===== config.mk =====
export PLATFORM = asap7
export DESIGN_NAME = timer_ctrl
export DESIGN_NICKNAME = d
export VERILOG_FILES = /design/src/rtl/timer_ctrl.sv
export SDC_FILE = /design/constraint.sdc
export NUM_CORES = 1
export LEC_CHECK = 0
export ABC_AREA = 0
export BUFFER_PORTS_ARGS = -buffer_cell BUFx2_ASAP7_75t_R
export CAP_MARGIN = 10
export CELL_PAD_IN_SITES_DETAIL_PLACEMENT = 1
export CELL_PAD_IN_SITES_GLOBAL_PLACEMENT = 2
export CORE_MARGIN = 1.2
export CORE_UTILIZATION = 41
export CORNER = TC
export CTS_BUF_LIST = BUFx4_ASAP7_75t_R BUFx8_ASAP7_75t_R BUFx16f_ASAP7_75t_R
export DETAILED_ROUTE_END_ITERATION = 12
export PLACE_DENSITY_LB_ADDON = 0.1
export SYNTH_ARGS = -nofsm -noshare
export SYNTH_HDL_FRONTEND = slang
export SYNTH_SLANG_ARGS = --single-unit

===== constraint.sdc =====
# times in ps, capacitances in fF
create_clock -name clk -period 410 [get_ports clk]
set_input_delay 41 -clock clk [delete_from_list [all_inputs] [get_ports clk]]
set_output_delay 41 -clock clk [all_outputs]
set_load 1 [all_outputs]

===== src/rtl/timer_ctrl.sv =====
// Start/stop/pause timer controller driving a four-digit BCD up/down counter chain.
// Optional blinking alarm in DONE is enabled by defining TIMER_CTRL_ALARM_EN.
module timer_ctrl #(
  parameter int unsigned PRESC_DIV = 50000000
) (
  input  logic       clk,
  input  logic       rst_n,
  input  logic       start_stop,
  input  logic       clear,
  input  logic       mode,
  input  logic       digits_zero,
  input  logic       digits_max,
  output logic       cnt_en,
  output logic       dir_up,
  output logic       dir_down,
  output logic       load,
  output logic [1:0] state,
  output logic       done,
  output logic       alarm
);

  typedef enum logic [1:0] {
    IDLE  = 2'b00,
    RUN   = 2'b01,
    PAUSE = 2'b10,
    DONE  = 2'b11
  } state_t;

  localparam int unsigned PW = (PRESC_DIV > 1) ? $clog2(PRESC_DIV) : 1;
  localparam logic [PW-1:0] PRESC_LAST = PW'(PRESC_DIV - 1);

  state_t        state_q, state_d;
  logic [PW-1:0] presc_q, presc_d;
  logic          presc_wrap;
  logic          terminal;
  logic          start_term;
  logic          cnt_en_d;
  logic          dir_up_q, dir_up_d;

  assign presc_wrap = (presc_q == PRESC_LAST);
  // Terminal uses the latched direction in RUN, the live mode when starting from IDLE.
  assign terminal   = dir_up_q ? digits_max : digits_zero;
  assign start_term = mode ? digits_max : digits_zero;

  always_comb begin
    state_d  = state_q;
    presc_d  = presc_q;
    cnt_en_d = 1'b0;
    dir_up_d = dir_up_q;

    unique case (state_q)
      IDLE: begin
        dir_up_d = mode;
        presc_d  = '0;
        if (start_stop) begin
          state_d = start_term ? DONE : RUN;
        end
      end

      RUN: begin
        if (terminal) begin
          state_d = DONE;
          presc_d = '0;
        end else if (start_stop) begin
          // Pause edge still counts, but a wrap here is deferred so no tick is lost.
          state_d = PAUSE;
          if (!presc_wrap) begin
            presc_d = presc_q + 1'b1;
          end
        end else begin
          presc_d  = presc_wrap ? '0 : presc_q + 1'b1;
          cnt_en_d = presc_wrap;
        end
      end

      PAUSE: begin
        if (start_stop) begin
          state_d = RUN;
        end
      end

      DONE: begin
`ifdef TIMER_CTRL_ALARM_EN
        presc_d = presc_wrap ? '0 : presc_q + 1'b1;
`endif
        if (start_stop) begin
          state_d = IDLE;
        end
      end

      default: state_d = IDLE;
    endcase

    if (clear) begin
      state_d  = IDLE;
      presc_d  = '0;
      cnt_en_d = 1'b0;
    end
  end

  always_ff @(posedge clk or negedge rst_n) begin
    if (!rst_n) begin
      state_q  <= IDLE;
      presc_q  <= '0;
      cnt_en   <= 1'b0;
      load     <= 1'b1;
      dir_up_q <= 1'b1;
      dir_down <= 1'b0;
      done     <= 1'b0;
    end else begin
      state_q  <= state_d;
      presc_q  <= presc_d;
      cnt_en   <= cnt_en_d;
      load     <= (state_d == IDLE);
      dir_up_q <= dir_up_d;
      dir_down <= ~dir_up_d;
      done     <= (state_d == DONE);
    end
  end

  assign state  = state_q;
  assign dir_up = dir_up_q;

`ifdef TIMER_CTRL_ALARM_EN
  logic alarm_d;

  always_comb begin
    alarm_d = alarm;
    if (state_d != DONE) begin
      alarm_d = 1'b0;
    end else if (state_q != DONE) begin
      alarm_d = 1'b1;
    end else if (presc_wrap) begin
      alarm_d = ~alarm;
    end
  end

  always_ff @(posedge clk or negedge rst_n) begin
    if (!rst_n) begin
      alarm <= 1'b0;
    end else begin
      alarm <= alarm_d;
    end
  end
`else
  assign alarm = 1'b0;
`endif

endmodule

==> results.yml <==
clock_network:
  cts.path.max_buffers: 2
  cts.hold.buffers_added: 0
  tritoncts: "built"
  path_clk_slew_ps: 21
  cts_buffers: 5
  clk_latency_ps: 54
  cts_root_buf: "BUFx4"
  clock_sinks: 33
  htree_levels: 2
  postCtsResizedCells: 0
  postCtsSetupBuffers: 0
sta:
  slew_viol_final: 0
  fmax_mhz: 2550
  final-setup-viol-count: 0
  finalSetupTns_ps: 0
  fin_crit_ps: 392
  hold_violations: 0
  rsz0062_at_grt: "false"
  tightestPinTransition_ps: 152
  fin_worst_skew_ps: 3.39
  slew_headroom_pct: 52.4
  period_share_pct: 95.5
layout:
  drive_gt1_share_pct: 30.0
  nFillCells: 475
  design_area_um2: 34.0
  ff_latch_area_um2: 12.5
  antennaDiodeCount: 0
  multi_input_area_um2: 14.4
  syn_to_final_growth_pct: 15.4
  nets: 268
critical_path:
  crit_arrival_ps: 429
  critPathBufInv: 0
  crit_family: "simple AND/OR/NAND/NOR gates"
  crit_top_cell: "OR4x1"
  path_max_fanout: 11
  required_ps: 448
  slowest_delay_ps: 74
  rr_endpoint: "presc_q[22]"
  cp-start-kind: "flip-flop"
  reg2reg_slack_ps: 18
  worst_setup_path_end_kind: "flip-flop"
  reg2reg_depth: 6
  crit_chain: "OR5x1 -> OR4x1 -> OR4x1 -> OR3x1 -> XOR2x2 -> AND2x2"
  cp-startpoint: "presc_q[1]"
  cp_slowest_cell: "DFFASRHQNx1"
  path_class: "flip-flop to flip-flop"
  timing.rr.start: "presc_q[1]"
detailed_routing:
  routed_wirelength_um: 559
  via_per_inst: 6.33
  vias: 2024
  drt_iter0_drc: 72
  avgRoutedWirePerCell_um: 1.75
  ant_nets: 0
  drc: 0
  drt_pass1_iterations: 4
synth:
  synth_largest_area_cell: "DFFASRHQNx1"
  yosys_warnings: 1
  synth.distinct_cells: 31
  yosysTopAreaCellShare_pct: 42.5
  postSynthCellCount: 209
  ys_ff_latch: 33
  synth-seq-area-share_pct: 42.5
  syn-cell-area_um2: 29.4
  avgSynthCellArea_um2: 0.141
  ys_top_cells_by_area: "DFFASRHQNx1 42%, OA211x2 5.2%, INVx1 4.5%"
die:
  start_util_pct: 43.1
  die_y_um: 10.9
  rows: 30
  die_w_um: 10.9
  ioPinCount: 15
  die-area_um2: 118
  core-area_um2: 68.2
job:
  cap_violations: 0
power_and_ir_drop:
  ir_worst_vdd_v: 0.00135
  powerDensity_mw_per_mm2: 4360
  p_total_mw: 0.148
  leakagePower_nw: 23.8
grt:
  grt_overflow: 0
  track_usage_pct: 6.06
  grt_pass1_vias: 1956
  grt_pass1_wl_um: 942
  grt_max_degree: 34
placement:
  routabilityCongestion: 0.529
  io_buffer_count: 13
  hpwlAfterDp_um: 424
  place_area_um2: 33.4
min_path:
  hp-class: "input port to asynchronous set/reset pin"
status:
  run_status: "finished clean"
cell families (layout without fill, tap and decap cells):
family                 count (synthesis)  count (layout)  share of synthesized area (%)
AO/OA/AOI/OAI                         38              38                           16.4
flip-flops                            33              33                           42.5
other                                  2              34                          0.297
buffers and inverters                 42              61                           8.37
AND/OR/NAND/NOR                       90              90                           30.2
XOR/XNOR                               4               4                           2.18
layout by cell type, fill, tap and decap left out, drive strengths merged, types with 4 or more instances in the layout:
| cell type | count |
|---|---|
| OAI21 | 11 |
| AO31 | 4 |
| AO21 | 5 |
| DFFASRHQN | 33 |
| OR4 | 12 |
| AND4 | 5 |
| NAND2 | 10 |
| OA211 | 13 |
| OR2 | 10 |
| NOR2 | 7 |
| INV | 32 |
| OR3 | 15 |
| AND2 | 8 |
| BUF | 29 |
| TIEHI | 33 |
| AND3 | 11 |
| OR5 | 6 |
power by group:
| part | switching [mW] | leakage, nW | internal, mW |
|---|---|---|---|
| clock | 0.0304 | 0.648 | 0.0228 |
| sequential | 0.00272 | 4.82 | 0.0612 |
| combinational | 0.0189 | 18.3 | 0.0121 |
synth_stat cells (all sizes together):
master / number
DFFASRHQN: 33
INV: 31
OR3: 15
OA211: 13
OR4: 12
AND3: 11
BUF: 11
OAI21: 11
NAND2: 10
OR2: 10
AND2: 8
NOR2: 7
OR5: 6
AND4: 5
AO21: 5
AO31: 4
NOR3: 3
OA21: 3
XOR2: 3
NAND3: 2
AND5: 1
AO221: 1
OA31: 1
TIEHI: 1
TIELO: 1
XNOR2: 1
layout make-up:
class / count / share of cell area [%]
Clock buffer: 5 / 1.50
Tap cell: 60 / 5.15
Sequential cell: 33 / 36.8
Timing Repair Buffer: 24 / 5.62
Multi-Input combinational cell: 132 / 42.3
Tie cell: 34 / 4.38
Clock inverter: 1 / 0.172
Inverter: 31 / 4.03
worst register-to-register path: stages, from the launching register on:
cell         delay, ps
DFFASRHQNx1         74
OR5x1               68
OR4x1               56
OR4x1               74
OR3x1               49
XOR2x2              36
AND2x2              19
routing by layer:
metal	track usage, %	wire (um)	vias up
M4	1.93	30	15
M6	0	0	0
M5	1.86	15	0
M3	11.3	266	68
M1	-	-	793
M2	14.5	246	1148
M7	0	0	-
registers in the layout, summed over array words and instances (netlist names):
register  flops
cnt_en        1
dir_down      1
dir_up        1
done          1
load          1
presc_q      26
state         2
per-stage QoR:
step	utilization, %	hold WS, ps	setup WS [ps]	std cells
6_report	49.8	10.5	18.2	320
5_1_grt	49.8	11.8	10.9	320
4_1_cts	49.8	12.3	19.8	320
3_5_place_dp	49.0	73.1	23.5	314
3_3_place_gp	49.0	73.5	24.4	314
2_1_floorplan	-	14.3	40.7	241
how the worst max path moves through the flow:
stage / end / slack, ps / cells after the start
2_1_floorplan: presc_q[3] / 41 / 8
3_3_place_gp: presc_q[22] / 24 / 6
3_5_place_dp: presc_q[22] / 23 / 6
4_1_cts: presc_q[22] / 20 / 6
5_1_grt: presc_q[22] / 11 / 6
6_report: presc_q[22] / 18 / 6
Power figures use the tool's default switching activity.
